The PDK used here is ASAP7 with modified .lib files: the timing, capacitance and power values were changed, while the .lef, .gds and wire RC files are unchanged. All results below are for the modified .lib, and differ from what the original PDK gives.

$ cat src/rtl/avl_bus_pkg.sv
// rtl/avl_bus_pkg.sv - shared constants, state type and round-robin pick for avl_bus_arb
package avl_bus_pkg;

    localparam int ARB_RR      = 0;
    localparam int ARB_FIXED   = 1;
    localparam int MAX_MASTERS = 32;

    typedef enum logic {
        IDLE = 1'b0,
        OWN  = 1'b1
    } arb_state_e;

    // Rotate the request vector so bit 0 is the pointer, take the lowest set
    // bit, then map back to an absolute index. A zero pointer gives fixed priority.
    function automatic logic [4:0] rr_pick(input logic [31:0] req, input int n, input logic [4:0] ptr);
        logic [31:0] mask;
        logic [63:0] dbl;
        logic [31:0] rot;
        logic [4:0]  k;
        int          sum;
        mask = (n >= MAX_MASTERS) ? '1 : ((32'd1 << n) - 32'd1);
        dbl  = {32'b0, req & mask};
        dbl  = dbl | (dbl << n);
        rot  = 32'(dbl >> ptr) & mask;
        k    = '0;
        for (int i = MAX_MASTERS - 1; i >= 0; i--) begin
            if (rot[i]) k = 5'(i);
        end
        sum = int'(k) + int'(ptr);
        if (sum >= n) sum = sum - n;
        return 5'(sum);
    endfunction

endpackage

$ cat src/rtl/avl_sel_fifo.sv
// rtl/avl_sel_fifo.sv - register FIFO holding the owner index of each outstanding read
module avl_sel_fifo #(
    parameter int  WIDTH = 3,
    parameter int  DEPTH = 2,
    localparam int PTR_W = (DEPTH > 1) ? $clog2(DEPTH) : 1,
    localparam int CNT_W = $clog2(DEPTH + 1)
) (
    input  logic             clk,
    input  logic             rst,
    input  logic             push,
    input  logic             pop,
    input  logic [WIDTH-1:0] din,
    output logic [WIDTH-1:0] head,
    output logic [CNT_W-1:0] cnt,
    output logic             full,
    output logic             empty
);

    logic [WIDTH-1:0] mem [DEPTH];
    logic [PTR_W-1:0] wr_ptr;
    logic [PTR_W-1:0] rd_ptr;
    logic             do_push;
    logic             do_pop;

    function automatic logic [PTR_W-1:0] wrap_inc(input logic [PTR_W-1:0] p);
        return (p == PTR_W'(DEPTH - 1)) ? '0 : p + PTR_W'(1);
    endfunction

    assign empty   = (cnt == '0);
    assign full    = (cnt == CNT_W'(DEPTH));
    assign do_pop  = pop & ~empty;
    // A pop in the same cycle frees the slot a push into a full FIFO needs.
    assign do_push = push & (~full | do_pop);
    assign head    = mem[rd_ptr];

    always_ff @(posedge clk or posedge rst) begin
        if (rst) begin
            wr_ptr <= '0;
            rd_ptr <= '0;
            cnt    <= '0;
        end else begin
            if (do_push) wr_ptr <= wrap_inc(wr_ptr);
            if (do_pop)  rd_ptr <= wrap_inc(rd_ptr);
            if (do_push && !do_pop)      cnt <= cnt + CNT_W'(1);
            else if (do_pop && !do_push) cnt <= cnt - CNT_W'(1);
        end
    end

    always_ff @(posedge clk) begin
        if (do_push) mem[wr_ptr] <= din;
    end

endmodule

$ cat src/rtl/avl_bus_arb.sv
// rtl/avl_bus_arb.sv - N-to-1 Avalon-MM master arbiter with read-return routing
module avl_bus_arb
    import avl_bus_pkg::*;
#(
    parameter int  MASTER_NUM     = 8,
    parameter int  ARB_METHOD     = ARB_RR,
    parameter int  SEL_FIFO_DEPTH = 2,
    localparam int IDX_W          = $clog2(MASTER_NUM),
    localparam int CNT_W          = $clog2(SEL_FIFO_DEPTH + 1)
) (
    input  logic                  clk,
    input  logic                  rest,
    input  logic [MASTER_NUM-1:0] m_read,
    input  logic [MASTER_NUM-1:0] m_write,
    output logic [MASTER_NUM-1:0] m_waitrequest,
    output logic [MASTER_NUM-1:0] m_readdatavalid,
    output logic                  bus_read,
    output logic                  bus_write,
    input  logic                  bus_waitrequest,
    input  logic                  bus_readdatavalid,
    output logic [MASTER_NUM-1:0] grant,
    output logic [IDX_W-1:0]      grant_idx,
    output logic                  grant_valid,
    output logic [CNT_W-1:0]      sel_fifo_cnt,
    output logic                  rsp_err
);

    arb_state_e            state;
    logic [IDX_W-1:0]      rr_ptr;
    logic [MASTER_NUM-1:0] req;
    logic [31:0]           req_ext;
    logic [IDX_W-1:0]      winner;
    logic [IDX_W-1:0]      head;
    logic                  own_read;
    logic                  own_write;
    logic                  accept;
    logic                  push;
    logic                  pop;
    logic                  fifo_full;
    logic                  fifo_empty;
    logic                  sel_full;

    assign req       = m_read | m_write;
    assign own_read  = (state == OWN) & m_read[grant_idx];
    assign own_write = (state == OWN) & m_write[grant_idx];
    assign pop       = bus_readdatavalid & ~fifo_empty;
    assign sel_full  = fifo_full & ~pop;

    // Write wins when the owner asserts both; a full FIFO holds reads back.
    assign bus_write = own_write;
    assign bus_read  = own_read & ~own_write & ~sel_full;
    assign accept    = (bus_read | bus_write) & ~bus_waitrequest;
    assign push      = accept & bus_read;

    assign m_readdatavalid = pop ? (MASTER_NUM'(1) << head) : '0;

    always_comb begin
        m_waitrequest = '1;
        if (state == OWN) m_waitrequest[grant_idx] = ~accept;
    end

    always_comb begin
        req_ext                 = '0;
        req_ext[MASTER_NUM-1:0] = req;
        winner = IDX_W'(rr_pick(req_ext, MASTER_NUM,
                                (ARB_METHOD == ARB_FIXED) ? 5'd0 : 5'(rr_ptr)));
    end

    always_ff @(posedge clk or posedge rest) begin
        if (rest) begin
            state       <= IDLE;
            grant       <= '0;
            grant_idx   <= '0;
            grant_valid <= 1'b0;
            rr_ptr      <= '0;
            rsp_err     <= 1'b0;
        end else begin
            if (bus_readdatavalid && fifo_empty) rsp_err <= 1'b1;
            case (state)
                IDLE: begin
                    if (|req) begin
                        grant       <= MASTER_NUM'(1) << winner;
                        grant_idx   <= winner;
                        grant_valid <= 1'b1;
                        state       <= OWN;
                    end
                end
                OWN: begin
                    if (accept) begin
                        rr_ptr      <= (grant_idx == IDX_W'(MASTER_NUM - 1)) ? '0 : grant_idx + IDX_W'(1);
                        grant       <= '0;
                        grant_valid <= 1'b0;
                        state       <= IDLE;
                    end else if (!m_read[grant_idx] && !m_write[grant_idx]) begin
                        grant       <= '0;
                        grant_valid <= 1'b0;
                        state       <= IDLE;
                    end
                end
                default: state <= IDLE;
            endcase
        end
    end

    avl_sel_fifo #(
        .WIDTH (IDX_W),
        .DEPTH (SEL_FIFO_DEPTH)
    ) u_sel_fifo (
        .clk   (clk),
        .rst   (rest),
        .push  (push),
        .pop   (pop),
        .din   (grant_idx),
        .head  (head),
        .cnt   (sel_fifo_cnt),
        .full  (fifo_full),
        .empty (fifo_empty)
    );

endmodule

$ cat config.mk
export PLATFORM = asap7
export DESIGN_NAME = avl_bus_arb
export DESIGN_NICKNAME = d
export VERILOG_FILES = /design/src/rtl/avl_bus_pkg.sv /design/src/rtl/avl_sel_fifo.sv /design/src/rtl/avl_bus_arb.sv
export SDC_FILE = /design/constraint.sdc
export NUM_CORES = 1
export LEC_CHECK = 0
export BUFFER_PORTS_ARGS = -buffer_cell BUFx2_ASAP7_75t_R
export CAP_MARGIN = 10
export CORE_MARGIN = 1.5
export CORE_UTILIZATION = 57
export CORNER = WC
export DETAILED_ROUTE_END_ITERATION = 16
export GPL_TIMING_DRIVEN = 0
export PLACE_DENSITY_LB_ADDON = 0.08
export SKIP_CTS_REPAIR_TIMING = 1
export SLEW_MARGIN = 10
export SYNTH_ARGS = -nofsm -noshare
export SYNTH_HDL_FRONTEND = slang
export SYNTH_SLANG_ARGS = --single-unit
export WC_NLDM_LIB_FILES = /design/modified/asap7sc7p5t_AO_RVT_SS_nldm_211120.lib /design/modified/asap7sc7p5t_INVBUF_RVT_SS_nldm_220122.lib /design/modified/asap7sc7p5t_OA_RVT_SS_nldm_211120.lib /design/modified/asap7sc7p5t_SIMPLE_RVT_SS_nldm_211120.lib /design/modified/asap7sc7p5t_SEQ_RVT_SS_nldm_220123.lib
$ cat constraint.sdc
# times in ps, capacitances in fF
create_clock -name clk -period 1220 [get_ports clk]
set_input_delay 0 -clock clk [delete_from_list [all_inputs] [get_ports clk]]
set_output_delay 0 -clock clk [all_outputs]
set_load 3 [all_outputs]
$ cat asap7_excerpts/config.mk
# Some lines of asap7/config.mk
# A value set with ?= is a default, which the design's own settings replace.
export DONT_USE_CELLS          = *x1p*_ASAP7* *xp*_ASAP7*
export DONT_USE_CELLS          += SDF* ICG*
export IO_PLACER_H             ?= M4
export IO_PLACER_V             ?= M5
export MIN_ROUTING_LAYER       ?= M2
export MIN_CLK_ROUTING_LAYER   ?= M4
export MAX_ROUTING_LAYER       ?= M7
$ cat asap7_excerpts/tech.lef
# Some lines of asap7/lef/asap7_tech_1x_201209.lef
LAYER M2
  TYPE ROUTING ;
  DIRECTION HORIZONTAL ;
  WIDTH 0.018 ;
  PITCH 0.045 0.036 ;
END M2
LAYER M3
  TYPE ROUTING ;
  DIRECTION VERTICAL ;
  PITCH 0.036 ;
  WIDTH 0.018 ;
END M3
LAYER M4
  TYPE ROUTING ;
  DIRECTION HORIZONTAL ;
  PITCH 0.048 ;
  WIDTH 0.024 ;
END M4
LAYER M5
  TYPE ROUTING ;
  DIRECTION VERTICAL ;
  PITCH 0.048 ;
  WIDTH 0.024 ;
END M5
LAYER M6
  TYPE ROUTING ;
  DIRECTION HORIZONTAL ;
  PITCH 0.064 ;
  WIDTH 0.032 ;
END M6
LAYER M7
  TYPE ROUTING ;
  DIRECTION VERTICAL ;
  PITCH 0.064 ;
  WIDTH 0.032 ;
  TYPE ROUTING ;
  DIRECTION VERTICAL ;
END M7
# Some lines of asap7/lef/asap7sc7p5t_28_R_1x_220121a.lef
SITE asap7sc7p5t
  CLASS CORE ;
  SIZE 0.054 BY 0.270 ;
END asap7sc7p5t
$ cat asap7_excerpts/setRC.tcl
# Some lines of asap7/setRC.tcl
# kohm/um and fF/um, for estimates until the routed wires are extracted.
set_layer_rc -layer M2 -resistance 4.62311E-02 -capacitance 1.84542E-01
set_layer_rc -layer M3 -resistance 3.63251E-02 -capacitance 1.53955E-01
set_layer_rc -layer M4 -resistance 2.03083E-02 -capacitance 1.89434E-01
set_layer_rc -layer M5 -resistance 1.93005E-02 -capacitance 1.71593E-01
set_layer_rc -layer M6 -resistance 1.18619E-02 -capacitance 1.76146E-01
set_layer_rc -layer M7 -resistance 1.25311E-02 -capacitance 1.47030E-01
set_wire_rc -signal -resistance 3.23151E-02 -capacitance 1.73323E-01
set_wire_rc -clock -resistance 5.13971E-02 -capacitance 1.44549E-01
$ cat asap7_excerpts/modified/cells.lib
/* Modified .lib (not the original ASAP7 values) */
/* Excerpt of the modified library that the flow read. Cells: for some kinds of gate, the type with
   the most instances after synthesis (run 1). Some cells of the worst setup path after synthesis
   (run 1) are included. Some of that path's arcs have their delay table, with only the index points
   near the path's slews and loads. Of an arc's conditions, only those that set its delay on the
   path are kept. Further tables are examples, with their first few index points only. Units and
   nominal conditions, the same in each file, are given once. Everything else is left out. */
/* /design/modified/asap7sc7p5t_AO_RVT_SS_nldm_211120.lib (modified) */
library (asap7sc7p5t_AO_RVT_SS_nldm_211120) {
  delay_model : table_lookup;
  capacitive_load_unit (1,ff);
  leakage_power_unit : "1pW";
  time_unit : "1ps";
  voltage_unit : "1V";
  nom_voltage : 0.63;
  lu_table_template (delay_template_7x7_x1) {
    variable_1 : input_net_transition;
    variable_2 : total_output_net_capacitance;
  }
  cell (AO21x1_ASAP7_75t_R) {
    area : 0.08748;
    leakage_power () {
      value : 2058.29;
    }
    pin (Y) {
      direction : output;
      function : "(A1 * A2) + (B)";
    }
    pin (A1) {
      direction : input;
      capacitance : 0.509361;
    }
    pin (A2) {
      direction : input;
      capacitance : 0.522969;
    }
    pin (B) {
      direction : input;
      capacitance : 0.52385;
    }
  }
  cell (AOI22x1_ASAP7_75t_R) {
    area : 0.1458;
    pin (Y) {
      direction : output;
      function : "(!A1 * !B1) + (!A1 * !B2) + (!A2 * !B1) + (!A2 * !B2)";
      timing () {
        related_pin : "B1";
        timing_sense : negative_unate;
        timing_type : combinational;
        when : "(!A1 * A2 * B2)";
        cell_rise (delay_template_7x7_x1) {
          index_1 ("20, 40");
          index_2 ("0.72, 1.44");
          values ( \
            "41.6251, 50.3644", \
            "50.4553, 59.9085" \
          );
        }
      }
    }
    pin (A1) {
      direction : input;
      capacitance : 0.977779;
    }
    pin (A2) {
      direction : input;
      capacitance : 1.11087;
    }
    pin (B1) {
      direction : input;
      capacitance : 0.892117;
    }
    pin (B2) {
      direction : input;
      capacitance : 1.02797;
    }
  }
}
/* /design/modified/asap7sc7p5t_INVBUF_RVT_SS_nldm_220122.lib (modified) */
library (asap7sc7p5t_INVBUF_RVT_SS_nldm_211120) {
  lu_table_template (delay_template_7x7_x1) {
    variable_1 : input_net_transition;
    variable_2 : total_output_net_capacitance;
  }
  cell (BUFx2_ASAP7_75t_R) {
    area : 0.0729;
    leakage_power () {
      value : 3262.61;
    }
    pin (Y) {
      direction : output;
      function : "A";
    }
    pin (A) {
      direction : input;
      capacitance : 0.359615;
    }
  }
  cell (BUFx3_ASAP7_75t_R) {
    area : 0.08748;
    pin (Y) {
      direction : output;
      function : "A";
      timing () {
        related_pin : "A";
        timing_sense : positive_unate;
        timing_type : combinational;
        cell_rise (delay_template_7x7_x1) {
          index_1 ("10, 20, 40");
          index_2 ("1.44, 2.88");
          values ( \
            "25.4894, 29.5866", \
            "29.586, 33.656", \
            "36.895, 41.0119" \
          );
        }
      }
    }
    pin (A) {
      direction : input;
      capacitance : 0.417272;
    }
  }
  cell (INVx1_ASAP7_75t_R) {
    area : 0.04374;
    leakage_power () {
      value : 990.021;
    }
    pin (Y) {
      direction : output;
      function : "!A";
      timing () {
        related_pin : "A";
        timing_sense : negative_unate;
        timing_type : combinational;
        cell_rise (delay_template_7x7_x1) {
          index_1 ("5, 10, 20");
          index_2 ("0.72, 1.44, 2.88");
          values ( \
            "16.5932, 24.4209, 39.8774", \
            "19.5482, 27.4299, 42.9041", \
            "25.4007, 33.4481, 48.9571" \
          );
        }
      }
    }
    pin (A) {
      direction : input;
      capacitance : 0.561403;
    }
  }
}
/* /design/modified/asap7sc7p5t_OA_RVT_SS_nldm_211120.lib (modified) */
library (asap7sc7p5t_OA_RVT_SS_nldm_211120) {
  lu_table_template (delay_template_7x7_x1) {
    variable_1 : input_net_transition;
    variable_2 : total_output_net_capacitance;
  }
  power_lut_template (power_template_7x7_x1) {
    variable_1 : input_transition_time;
    variable_2 : total_output_net_capacitance;
  }
  cell (OA211x2_ASAP7_75t_R) {
    area : 0.11664;
    leakage_power () {
      value : 2446.74;
    }
    pin (Y) {
      direction : output;
      function : "(A1 * B * C) + (A2 * B * C)";
      internal_power () {
        related_pin : "C";
        when : "(!A1 * A2 * B)";
        rise_power (power_template_7x7_x1) {
          index_1 ("5, 10");
          index_2 ("1.44, 2.88, 5.76");
          values ( \
            "0.170161, 0.17462, 0.18096", \
            "0.169361, 0.173833, 0.180232" \
          );
        }
      }
    }
    pin (A1) {
      direction : input;
      capacitance : 0.348439;
    }
    pin (A2) {
      direction : input;
      capacitance : 0.37068;
    }
    pin (B) {
      direction : input;
      capacitance : 0.281005;
    }
    pin (C) {
      direction : input;
      capacitance : 0.28887;
    }
  }
  cell (OA31x2_ASAP7_75t_R) {
    area : 0.2187;
    pin (Y) {
      direction : output;
      function : "(A1 * B1) + (A2 * B1) + (A3 * B1)";
      timing () {
        related_pin : "B1";
        timing_sense : positive_unate;
        timing_type : combinational;
        when : "(A1 * !A2 * !A3)";
        cell_fall (delay_template_7x7_x1) {
          index_1 ("20, 40");
          index_2 ("1.44, 2.88");
          values ( \
            "53.9102, 61.2015", \
            "62.8791, 70.1552" \
          );
        }
      }
    }
    pin (A1) {
      direction : input;
      capacitance : 0.632286;
    }
    pin (A2) {
      direction : input;
      capacitance : 0.635565;
    }
    pin (A3) {
      direction : input;
      capacitance : 0.773149;
    }
    pin (B1) {
      direction : input;
      capacitance : 0.358942;
    }
  }
}
/* /design/modified/asap7sc7p5t_SIMPLE_RVT_SS_nldm_211120.lib (modified) */
library (asap7sc7p5t_SIMPLE_RVT_SS_nldm_211120) {
  lu_table_template (delay_template_7x7_x1) {
    variable_1 : input_net_transition;
    variable_2 : total_output_net_capacitance;
  }
  power_lut_template (power_template_7x7_x1) {
    variable_1 : input_transition_time;
    variable_2 : total_output_net_capacitance;
  }
  cell (AND2x2_ASAP7_75t_R) {
    area : 0.08748;
    leakage_power () {
      value : 3500.61;
    }
    pin (Y) {
      direction : output;
      function : "(A * B)";
      timing () {
        related_pin : "B";
        timing_sense : positive_unate;
        timing_type : combinational;
        cell_rise (delay_template_7x7_x1) {
          index_1 ("10, 20, 40");
          index_2 ("1.44, 2.88");
          values ( \
            "51.5774, 61.4643", \
            "57.1806, 67.0403", \
            "68.1288, 77.9483" \
          );
        }
      }
    }
    pin (A) {
      direction : input;
      capacitance : 0.380372;
    }
    pin (B) {
      direction : input;
      capacitance : 0.41683;
    }
  }
  cell (FAx1_ASAP7_75t_R) {
    area : 0.20412;
    leakage_power () {
      value : 4857.18;
    }
    pin (CON) {
      direction : output;
      function : "(!A * !B) + (!A * !CI) + (!B * !CI)";
      timing () {
        related_pin : "CI";
        timing_sense : negative_unate;
        timing_type : combinational;
        when : "(!A * B)";
        cell_rise (delay_template_7x7_x1) {
          index_1 ("80, 160, 320");
          index_2 ("0.72, 1.44");
          values ( \
            "71.0487, 87.2063", \
            "91.1867, 112.465", \
            "117.833, 145.197" \
          );
        }
      }
    }
    pin (SN) {
      direction : output;
      function : "(A * B * !CI) + (A * !B * CI) + (!A * B * CI) + (!A * !B * !CI)";
    }
    pin (A) {
      direction : input;
      capacitance : 1.49646;
    }
    pin (B) {
      direction : input;
      capacitance : 1.6374;
    }
    pin (CI) {
      direction : input;
      capacitance : 1.24253;
    }
  }
  cell (NAND2x1_ASAP7_75t_R) {
    area : 0.08748;
    leakage_power () {
      value : 989.303;
    }
    pin (Y) {
      direction : output;
      function : "(!A) + (!B)";
      timing () {
        related_pin : "A";
        timing_sense : negative_unate;
        timing_type : combinational;
        cell_rise (delay_template_7x7_x1) {
          index_1 ("5, 10");
          index_2 ("0.72, 1.44");
          values ( \
            "15.5491, 20.4795", \
            "17.257, 22.2298" \
          );
        }
      }
    }
    pin (A) {
      direction : input;
      capacitance : 0.656678;
    }
    pin (B) {
      direction : input;
      capacitance : 0.656355;
    }
  }
  cell (NOR2x1_ASAP7_75t_R) {
    area : 0.08748;
    leakage_power () {
      value : 2069.37;
    }
    pin (Y) {
      direction : output;
      function : "(!A * !B)";
      timing () {
        related_pin : "A";
        timing_sense : negative_unate;
        timing_type : combinational;
        cell_rise (delay_template_7x7_x1) {
          index_1 ("5, 10, 20");
          index_2 ("0.72, 1.44");
          values ( \
            "16.1759, 21.57", \
            "18.0691, 23.5032", \
            "21.3466, 26.8213" \
          );
        }
      }
    }
    pin (A) {
      direction : input;
      capacitance : 0.667546;
    }
    pin (B) {
      direction : input;
      capacitance : 0.678514;
    }
  }
  cell (OR3x1_ASAP7_75t_R) {
    area : 0.08748;
    leakage_power () {
      value : 1333.93;
    }
    pin (Y) {
      direction : output;
      function : "(A) + (B) + (C)";
      internal_power () {
        related_pin : "C";
        rise_power (power_template_7x7_x1) {
          index_1 ("5, 10");
          index_2 ("0.72, 1.44, 2.88");
          values ( \
            "0.121272, 0.125622, 0.129053", \
            "0.118848, 0.123199, 0.126861" \
          );
        }
      }
    }
    pin (A) {
      direction : input;
      capacitance : 0.389917;
    }
    pin (B) {
      direction : input;
      capacitance : 0.362741;
    }
    pin (C) {
      direction : input;
      capacitance : 0.363111;
    }
  }
  cell (OR4x1_ASAP7_75t_R) {
    area : 0.10206;
    pin (Y) {
      direction : output;
      function : "(A) + (B) + (C) + (D)";
      timing () {
        related_pin : "B";
        timing_sense : positive_unate;
        timing_type : combinational;
        cell_fall (delay_template_7x7_x1) {
          index_1 ("20, 40, 80");
          index_2 ("0.72, 1.44");
          values ( \
            "66.3704, 73.833", \
            "71.0906, 78.5389", \
            "80.305, 87.9292" \
          );
        }
      }
    }
    pin (A) {
      direction : input;
      capacitance : 0.393331;
    }
    pin (B) {
      direction : input;
      capacitance : 0.362015;
    }
    pin (C) {
      direction : input;
      capacitance : 0.359156;
    }
    pin (D) {
      direction : input;
      capacitance : 0.372712;
    }
  }
  cell (TIEHIx1_ASAP7_75t_R) {
    area : 0.04374;
    leakage_power () {
      value : 1.51222;
    }
    pin (H) {
      direction : output;
      function : "1";
    }
  }
  cell (XNOR2x2_ASAP7_75t_R) {
    area : 0.16038;
    leakage_power () {
      value : 4460.75;
    }
    pin (Y) {
      direction : output;
      function : "(A * B) + (!A * !B)";
      timing () {
        related_pin : "B";
        timing_sense : negative_unate;
        timing_type : combinational;
        when : "!A";
        cell_rise (delay_template_7x7_x1) {
          index_1 ("20, 40");
          index_2 ("1.44, 2.88");
          values ( \
            "74.3816, 82.6964", \
            "83.3244, 91.6533" \
          );
        }
      }
    }
    pin (A) {
      direction : input;
      capacitance : 0.730775;
    }
    pin (B) {
      direction : input;
      capacitance : 0.695621;
    }
  }
}
/* /design/modified/asap7sc7p5t_SEQ_RVT_SS_nldm_220123.lib (modified) */
library (asap7sc7p5t_SEQ_RVT_SS_nldm_220123) {
  lu_table_template (delay_template_7x7) {
    variable_1 : input_net_transition;
    variable_2 : total_output_net_capacitance;
  }
  power_lut_template (passive_power_template_7x1) {
    variable_1 : input_transition_time;
  }
  cell (DFFASRHQNx1_ASAP7_75t_R) {
    area : 0.37908;
    leakage_power () {
      value : 5886.45;
    }
    pin (QN) {
      direction : output;
      function : "IQN";
      timing () {
        related_pin : "CLK";
        timing_sense : non_unate;
        timing_type : rising_edge;
        cell_fall (delay_template_7x7) {
          index_1 ("5, 10");
          index_2 ("1.44, 2.88, 5.76, 11.52");
          values ( \
            "97.7713, 113.244, 135.644, 171.25", \
            "99.7912, 115.268, 137.652, 173.297" \
          );
        }
      }
    }
    pin (CLK) {
      direction : input;
      capacitance : 0.325487;
      internal_power () {
        when : "(!D * !RESETN * !SETN * !QN)";
        rise_power (passive_power_template_7x1) {
          index_1 ("5, 10");
          values ( \
            "0.350242, 0.347648" \
          );
        }
      }
    }
    pin (D) {
      direction : input;
      capacitance : 0.395858;
    }
    pin (RESETN) {
      direction : input;
      capacitance : 0.528019;
    }
    pin (SETN) {
      direction : input;
      capacitance : 0.769807;
    }
    ff (IQN,IQNN) {
      clear : "!SETN";
      clocked_on : "CLK";
      next_state : "!D";
      preset : "!RESETN";
    }
  }
}
# results with the modified .lib
== Cells and area after synthesis (run 1), for the excerpt's cell types ==
Cells by type
  OR3x1: count 31, area 2.712 µm²
  INVx1: count 28, area 1.225 µm²
  BUFx2: count 27, area 1.968 µm²
  DFFASRHQNx1: count 21, area 7.961 µm²
  OA211x2: count 18, area 2.100 µm²
  NAND2x1: count 18, area 1.575 µm²
  AO21x1: count 15, area 1.312 µm²
  AND2x2: count 14, area 1.225 µm²
  OR4x1: count 10, area 1.021 µm²
  XNOR2x2: count 8, area 1.283 µm²
  NOR2x1: count 6, area 0.525 µm²
  BUFx3: count 5, area 0.437 µm²
  OA31x2: count 3, area 0.656 µm²
  AOI22x1: count 3, area 0.437 µm²
  FAx1: count 1, area 0.204 µm²
  TIEHIx1: count 1, area 0.044 µm²
  types not in the excerpt (15): count 83, area 10.818 µm²
  all cells: count 292, area 35.502 µm²

== Slew, load and delay along the worst setup path after synthesis (run 1) ==
OpenSTA, ideal clock, no wires.
Start of the path
  path type: reg-to-reg
  launch clock arrival: 0.0 ps
Arc by arc
  DFFASRHQNx1: arc CLK->QN, edge in and out rise->fall, input transition 0.0 ps, load 2.94 fF, arc delay 111.7 ps
  BUFx2: arc A->Y, edge in and out fall->fall, input transition 66.1 ps, load 3.97 fF, arc delay 60.1 ps
  OR4x1: arc B->Y, edge in and out fall->fall, input transition 31.2 ps, load 0.35 fF, arc delay 65.2 ps
  OA31x2: arc B1->Y, edge in and out fall->fall, input transition 21.9 ps, load 1.86 fF, arc delay 56.9 ps
  AO31x2: arc A3->Y, edge in and out fall->fall, input transition 26.7 ps, load 1.25 fF, arc delay 65.5 ps
  AOI22x1: arc B1->Y, edge in and out fall->rise, input transition 27.9 ps, load 0.70 fF, arc delay 44.8 ps
  OA21x2: arc B->Y, edge in and out rise->rise, input transition 58.0 ps, load 0.90 fF, arc delay 49.2 ps
  AOI211x1: arc C->Y, edge in and out rise->fall, input transition 19.4 ps, load 2.50 fF, arc delay 46.3 ps
  FAx1: arc CI->CON, edge in and out fall->rise, input transition 126.1 ps, load 0.70 fF, arc delay 82.0 ps
  XNOR2x2: arc B->Y, edge in and out rise->fall, input transition 118.6 ps, load 0.63 fF, arc delay 113.8 ps
  XNOR2x2: arc B->Y, edge in and out fall->rise, input transition 26.0 ps, load 1.09 fF, arc delay 75.1 ps
  AND2x2: arc B->Y, edge in and out rise->rise, input transition 27.8 ps, load 2.20 fF, arc delay 66.6 ps
  AO32x1: arc A1->Y, edge in and out rise->rise, input transition 43.0 ps, load 0.42 fF, arc delay 77.3 ps
  BUFx3: arc A->Y, edge in and out rise->rise, input transition 38.6 ps, load 0.40 fF, arc delay 33.4 ps
At the end point
  arrival time: 947.9 ps
  data required time: 1183.7 ps
  setup slack: 235.8 ps

# results with the modified .lib
==> results of run 1 <==
area by class of cell:
type,count,area share
plain buffers,34,0.0633
clock buffers,3,0.00513
clock inverters,1,0.00171
inverters,32,0.0346
multi-input cells,198,0.507
flip-flops and latches,27,0.228
well taps,56,0.0383
tie cells,21,0.0216
repair buffers,58,0.101
flip-flops by register name, indices dropped and copies added, names as in the netlist:
register,count
u_sel_fifo.cnt,2
u_sel_fifo.wr_ptr,1
rr_ptr,3
u_sel_fifo.rd_ptr,1
rsp_err,1
state,1
grant,8
grant_idx,3
u_sel_fifo.mem,6
grant_valid,1
logic make-up after synthesis:
family,synth area share
compound gates,0.300
xor+xnor,0.0361
fa+ha+maj,0.00575
buf+inv,0.117
flops,0.274
other cells,0.00123
simple gates,0.266
stage by stage:
stage / hold slack, ps / instance area (um^2) / util / worst slack, ps
floorplan: 44.9 / 36.4 / - / 236
global placement: 84.9 / 41.8 / 0.706 / 176
detailed placement: 25.0 / 42.0 / 0.709 / 172
CTS: -78.0 / 42.3 / 0.714 / 160
global route: 15.0 / 42.6 / 0.720 / 129
finish: 15.2 / 42.6 / 0.720 / 158
synthesized netlist by cell type (all sizes together):
master / count / area share
NOR2: 6 / 0.015
OA211: 18 / 0.059
AOI211: 1 / 0.0049
OR4: 10 / 0.029
OR3: 31 / 0.076
AO21: 15 / 0.037
TIEHI: 1 / 0.0012
BUF: 34 / 0.076
DFFHQN: 6 / 0.049
NAND2: 18 / 0.044
FA: 1 / 0.0057
DFFASRHQN: 21 / 0.22
OAI21: 4 / 0.013
OA31: 3 / 0.018
NOR3: 4 / 0.018
OA21: 15 / 0.043
AO22: 4 / 0.015
AO31: 6 / 0.039
OAI22: 2 / 0.0082
AO32: 8 / 0.026
AND3: 11 / 0.027
AOI22: 3 / 0.012
OR2: 9 / 0.022
AOI21: 7 / 0.023
AND2: 14 / 0.034
INV: 32 / 0.041
XNOR2: 8 / 0.036
worst min-delay path, cell delays in order:
cell and delay (ps):
BUFx2 32, OA21x2 35, XNOR2x2 61
worst max-delay path by stage:
stage | endpoint | cells after the start
floorplan | grant[5]$_DFFE_PP0P_ | 13
global placement | grant[7]$_DFFE_PP0P_ | 13
detailed placement | grant[4]$_DFFE_PP0P_ | 13
CTS | grant[4]$_DFFE_PP0P_ | 13
global route | grant[4]$_DFFE_PP0P_ | 13
finish | grant[4]$_DFFE_PP0P_ | 13
metal layers:
metal	vias to the layer above	track usage	wire length, um
M1	1154	-	-
M3	227	0.142	351
M7	-	0	0
M6	0	0	0
M4	23	0.0376	103
M5	0	0.0168	23
M2	1583	0.174	284
report_power, final:
part | switching (uW) | leakage [uW] | total [uW] | internal (uW)
Clock | 5.17 | 0.00638 | 9.35 | 4.17
Combinational | 61.6 | 0.577 | 146 | 84.1
Sequential | 4.36 | 0.0987 | 55.8 | 51.3
Total | 71.1 | 0.682 | 211 | 140
==> results.cfg, run 1 <==
[synth]
avgSynthCellArea_um2 = 0.122
yosysSeqAreaShare = 0.274
synth_cell_types = 31
yosysWarnings = 1
synth_cells = 292
ys_ff_latch = 27
syn_area_um2 = 35.5

[critical_path]
worstPathCellList = INVx2 -> OA31x2 -> AO31x2 -> AND2x2 -> AO22x1 -> OA21x2 -> NOR2x1 -> FAx1 -> XNOR2x2 -> XNOR2x2 -> AND2x2 -> AO32x1 -> BUFx2
crit_path_max_incr_delay_ps = 139
r2r_setup_slack_ps = 158
cp-startpoint = rr_ptr[2]$_DFFE_PP0P_
crit-reg2reg-capture = grant[4]$_DFFE_PP0P_
critPathKind = flop to flop
cpMaxStageDelayCell = DFFASRHQNx1
critPathMaxFanout = 10
start_kind = flop
r2r_start = rr_ptr[2]$_DFFE_PP0P_
cp_data_arrival_time_ps = 1115
worstSetupEndpointType = flop
cp.buffers_inverters = 2
r2r_cells = 13
crit_required_ps = 1273
path_delay_family = compound AO/OA/AOI/OAI gates

[final_layout]
syn_to_final_growth_pct = 20.0
antenna_cells = 0
nFillCells = 350
final_cell_mix = 87 x BUFx2, 31 x OR3x1, 27 x INVx1
multi_input_area_um2 = 21.6
seq_area_um2 = 9.71
finalNonFillerCells = 430
final_common_cell = BUFx2
fin_nets = 396
drive_gt1_frac = 0.468

[sta]
tightestPinTransition_ps = 242
setup_viol = 0
slew_violations = 0
hold_viol_final = 0
skew_ps = 7.01
period_share = 0.870
grt_setup_unrepaired = no
max_freq_mhz = 942
slew_headroom = 0.245
tns_ps = 0
min_period_ps = 1062

[detailed_routing]
vias_per_cell = 6.95
firstDrtPassIters = 3
drtIter0Drc = 42
routed_wl_um = 763
drc = 0
post_drt_wl_per_cell_um = 1.77
ant_nets = 0
via_count = 2987

[placed_design]
place_congestion = 0.559
dp.cells = 421
numPortBuffers = 52
dpl.hpwl_um = 621

[min_path]
worstHoldPathType = input pin to flop
holdPathStages = 3
min_to = u_sel_fifo.rd_ptr$_DFFE_PP0P_
hp-start = bus_readdatavalid

[power_and_ir_drop]
leakagePower_uw = 0.682
peakVddDrop_mv = 1.32
total_power_uw = 211
powerDensity_mw_per_mm2 = 4960

[cts]
clockBufferDepth = 2
clkTransAtPathRegs_ps = 65
htreeDepth = 1
cts_inserted_buffers = 3
clock_latency_ps = 78
cts-root-buf = BUFx2
cts_tree = done
cts.sinks = 27

[floorplanning]
dieArea_um2 = 119
rows = 28
die_w_um = 10.9
dieHeight_um = 10.9
ios = 53
start_util = 0.600
core_um2 = 59.2

[grt]
grt_pass1_vias = 2663
grt.total_usage = 0.0760
grt_max_degree = 17
overflow = 0
grt_pass1_wl_um = 1240

[run_status]
status = finished, final reports clean

[run]
max_cap_viol_count = 0
(Power assumes the default switching activity.)
==> inputs of run 2 (changes only) <==
--- a/config.mk
+++ b/config.mk
@@ -5,10 +5,11 @@
 export SDC_FILE = /design/constraint.sdc
 export NUM_CORES = 1
 export LEC_CHECK = 0
+export ABC_AREA = 1
 export BUFFER_PORTS_ARGS = -buffer_cell BUFx2_ASAP7_75t_R
 export CAP_MARGIN = 10
 export CORE_MARGIN = 1.5
-export CORE_UTILIZATION = 57
+export CORE_UTILIZATION = 40
 export CORNER = WC
 export DETAILED_ROUTE_END_ITERATION = 16
 export GPL_TIMING_DRIVEN = 0
# results with the modified .lib
==> run 2 against run 1 <==
  * The run now ends with negative hold slack unresolved
  * Utilization fell by 23 points
  * Non-clock buffer count decreased by 11
  * Area after synthesis rose by 12%
  * Routed wire length is 0.26% higher
  * Largest cell class unchanged
  * Largest power group unchanged
==> results.cfg, run 2 <==
[placed_design]
dpl.hpwl_um = 654
place_congestion = 0.533
dpl_cell_area_um2 = 46.8
numPortBuffers = 52

[sta]
tightestPinTransition_ps = 183
hold_viol_final = 8
min_period_ps = 930
tns_ps = 0
max_freq_mhz = 1070
grt_setup_unrepaired = no
skew_ps = 6.74
period_share = 0.763
slew_headroom = 0.429
hold_ws_ps = -0.358
setup_viol = 0
slew_violations = 0

[floorplanning]
ios = 53
start_util = 0.413
rows = 36
core_um2 = 96.6
die_w_um = 13.0
dieHeight_um = 13.0
dieArea_um2 = 169

[synth]
synthArstFlopShare = 0.778
yosysMostFrequentCell = NAND2x1
yosysSeqAreaShare = 0.243
ys_ff_latch = 27
yosysWarnings = 1
synth_ff_type = DFFASRHQNx1
syn_area_um2 = 39.9
avgSynthCellArea_um2 = 0.119
synth_cells = 336
synthTopCellsByCount = 84 x NAND2x1, 41 x OAI21x1, 38 x INVx1, 33 x NOR2x1, 27 x NAND3x1
synth.top_cells.by_area = DFFASRHQNx1 20%, NAND2x1 18%, OAI21x1 12%
synth_cell_types = 33
yosysTopAreaCell = DFFASRHQNx1
netlist.area_leader.share = 0.199

[cts]
cts_tree = done
htreeDepth = 1
clkTransAtPathRegs_ps = 61
cts_inserted_buffers = 3
cts-root-buf = BUFx2
clockBufferDepth = 2
clock_latency_ps = 75
cts.sinks = 27

[final_layout]
final_cell_mix = 84 x NAND2x1, 77 x BUFx2, 41 x OAI21x1
largest_reg_flops = 8
stdcell_area_um2 = 47.4
reg_top3 = grant x8, u_sel_fifo.mem x6
final_common_cell = NAND2x1
syn_to_final_growth_pct = 18.8
drive_gt1_frac = 0.293
nFillCells = 583
antenna_cells = 0
fin_nets = 439
largest_register = grant

[detailed_routing]
drtIter0Drc = 41
drc = 0
ant_nets = 0
firstDrtPassIters = 2
routed_wl_um = 765
routed-wl-m4_um = 58
post_drt_wl_per_cell_um = 1.56
vias_per_cell = 5.73
via_count = 2803
wirelength_m2_um = 332
wl_m3_um = 359

[run_status]
violations = negative hold slack
status = finished, violations left

[power_and_ir_drop]
p_int_uw = 163
powerDensity_mw_per_mm2 = 5710
clkPwrFrac = 0.035
peakVddDrop_mv = 1.75
leakagePower_uw = 0.626
power_frac_seq = 0.227
p_sw_uw = 107
power_frac_comb = 0.737
swShare = 0.394

[grt]
grt_pass1_wl_um = 1260
grt_max_degree = 15
grt_pass1_vias = 2697
overflow = 0
grt.total_usage = 0.0563

[critical_path]
critPathMaxFanout = 10
worstSetupEndpointType = flop
cp_common_cell = NAND2x1
cp_data_arrival_time_ps = 977
crit_path_max_incr_delay_ps = 132
critPathKind = flop to flop
start_kind = flop
cpMaxStageDelayCell = DFFASRHQNx1
crit_required_ps = 1267
worstPathCellList = INVx2 -> BUFx3 -> OAI21x1 -> NAND3x1 -> NAND3x1 -> NAND2x1 -> OAI21x1 -> NAND2x1 -> NAND2x1 -> NAND2x1 -> NAND2x1 -> NAND3x1 -> INVx1 -> FAx1 -> XNOR2x2 -> XOR2x2 -> INVx1 -> NAND2x1 -> OAI21x1

[min_path]
worstHoldPathType = input pin to asynchronous set/reset pin

[run]
max_cap_viol_count = 0
run 2: cell types whose count changed after synthesis, moves of 10 or more:
cell and change:
NAND3x1 +27, OR3x1 -23, NAND2x1 +66, BUFx2 -10, INVx1 +10, OAI21x1 +37
NOR2x1 +27, OA211x2 -16
run 2: area by class of cell:
class | count | area (um^2) | area share
well taps | 72 | 2.10 | 0.0443
tie cells | 21 | 0.919 | 0.0194
plain buffers | 24 | 2.20 | 0.0464
clock buffers | 4 | 0.292 | 0.00615
repair buffers | 57 | 4.23 | 0.0891
inverters | 44 | 2.14 | 0.0452
flip-flops and latches | 27 | 9.71 | 0.205
multi-input cells | 240 | 25.8 | 0.545
run 2: path summary, 6_finish.rpt:
| check | start | to | slack [ps] | depth (start not counted) |
|---|---|---|---|---|
| max | rr_ptr[0]$_DFFE_PP0P_ | grant[6]$_DFFE_PP0P_ | 290 | 19 |
| min | rest | grant[6]$_DFFE_PP0P_ | -0.4 | 4 |
| max reg2reg | rr_ptr[0]$_DFFE_PP0P_ | grant[6]$_DFFE_PP0P_ | 290 | 19 |
| min reg2reg | u_sel_fifo.mem[1][1]$_DFFE_PP_ | u_sel_fifo.mem[1][1]$_DFFE_PP_ | 82 | 1 |
| max in group asynchronous | rest | grant_idx[2]$_DFFE_PP0P_ | 1120 | 5 |
| min in group clk | bus_waitrequest | rr_ptr[2]$_DFFE_PP0P_ | 12 | 4 |
run 2: routing by layer:
| metal | GRT usage | vias up | share of wire |
|---|---|---|---|
| M6 | 0 | 0 | 0 |
| M7 | 0 | - | 0 |
| M2 | 0.139 | 1496 | 0.43 |
| M1 | - | 1186 | - |
| M5 | 0.0110 | 0 | 0.018 |
| M3 | 0.110 | 96 | 0.47 |
| M4 | 0.0136 | 25 | 0.076 |
run 2: power by group through the flow:
stage                     Clock [uW]  Combinational (uW)  Sequential (uW)
final                           9.58                 200             61.6
after global routing            10.5                 212             62.3
after CTS                       9.92                 202             61.8
after detailed placement           0                 202             62.9
after global placement             0                 200             62.9
after floorplan                    0                 171             61.9
run 2: through the flow:
step | total power (uW) | utilization | instances | setup WS (ps)
after global routing | 284 | 0.491 | 489 | 239
final | 271 | 0.491 | 489 | 290
after global placement | 263 | 0.483 | 480 | 297
after detailed placement | 265 | 0.485 | 481 | 287
after CTS | 274 | 0.488 | 485 | 279
after floorplan | 233 | - | 356 | 356
run 2: kinds of logic (layout without fill, tap and decap cells):
| family | Yosys count | count (layout) | synth area share |
|---|---|---|---|
| AO/OA/AOI/OAI | 59 | 59 | 0.165 |
| AND/OR/NAND/NOR | 173 | 173 | 0.449 |
| adder cells (fa/ha/maj) | 1 | 1 | 0.00511 |
| XOR/XNOR | 7 | 7 | 0.0281 |
| buffers and inverters | 68 | 129 | 0.108 |
| flip-flops | 27 | 27 | 0.243 |
| other | 1 | 21 | 0.00110 |
run 2: worst max-delay path: cells and delay by family, from the launching register on:
kind | cells | cell delay (ps)
adders and majority gates | 1 | 68
xor gates and xnor gates | 2 | 186
AOI/OAI and AO/OA | 3 | 86
DFF | 1 | 132
and+or+nand+nor | 9 | 234
buffers and inverters | 4 | 192
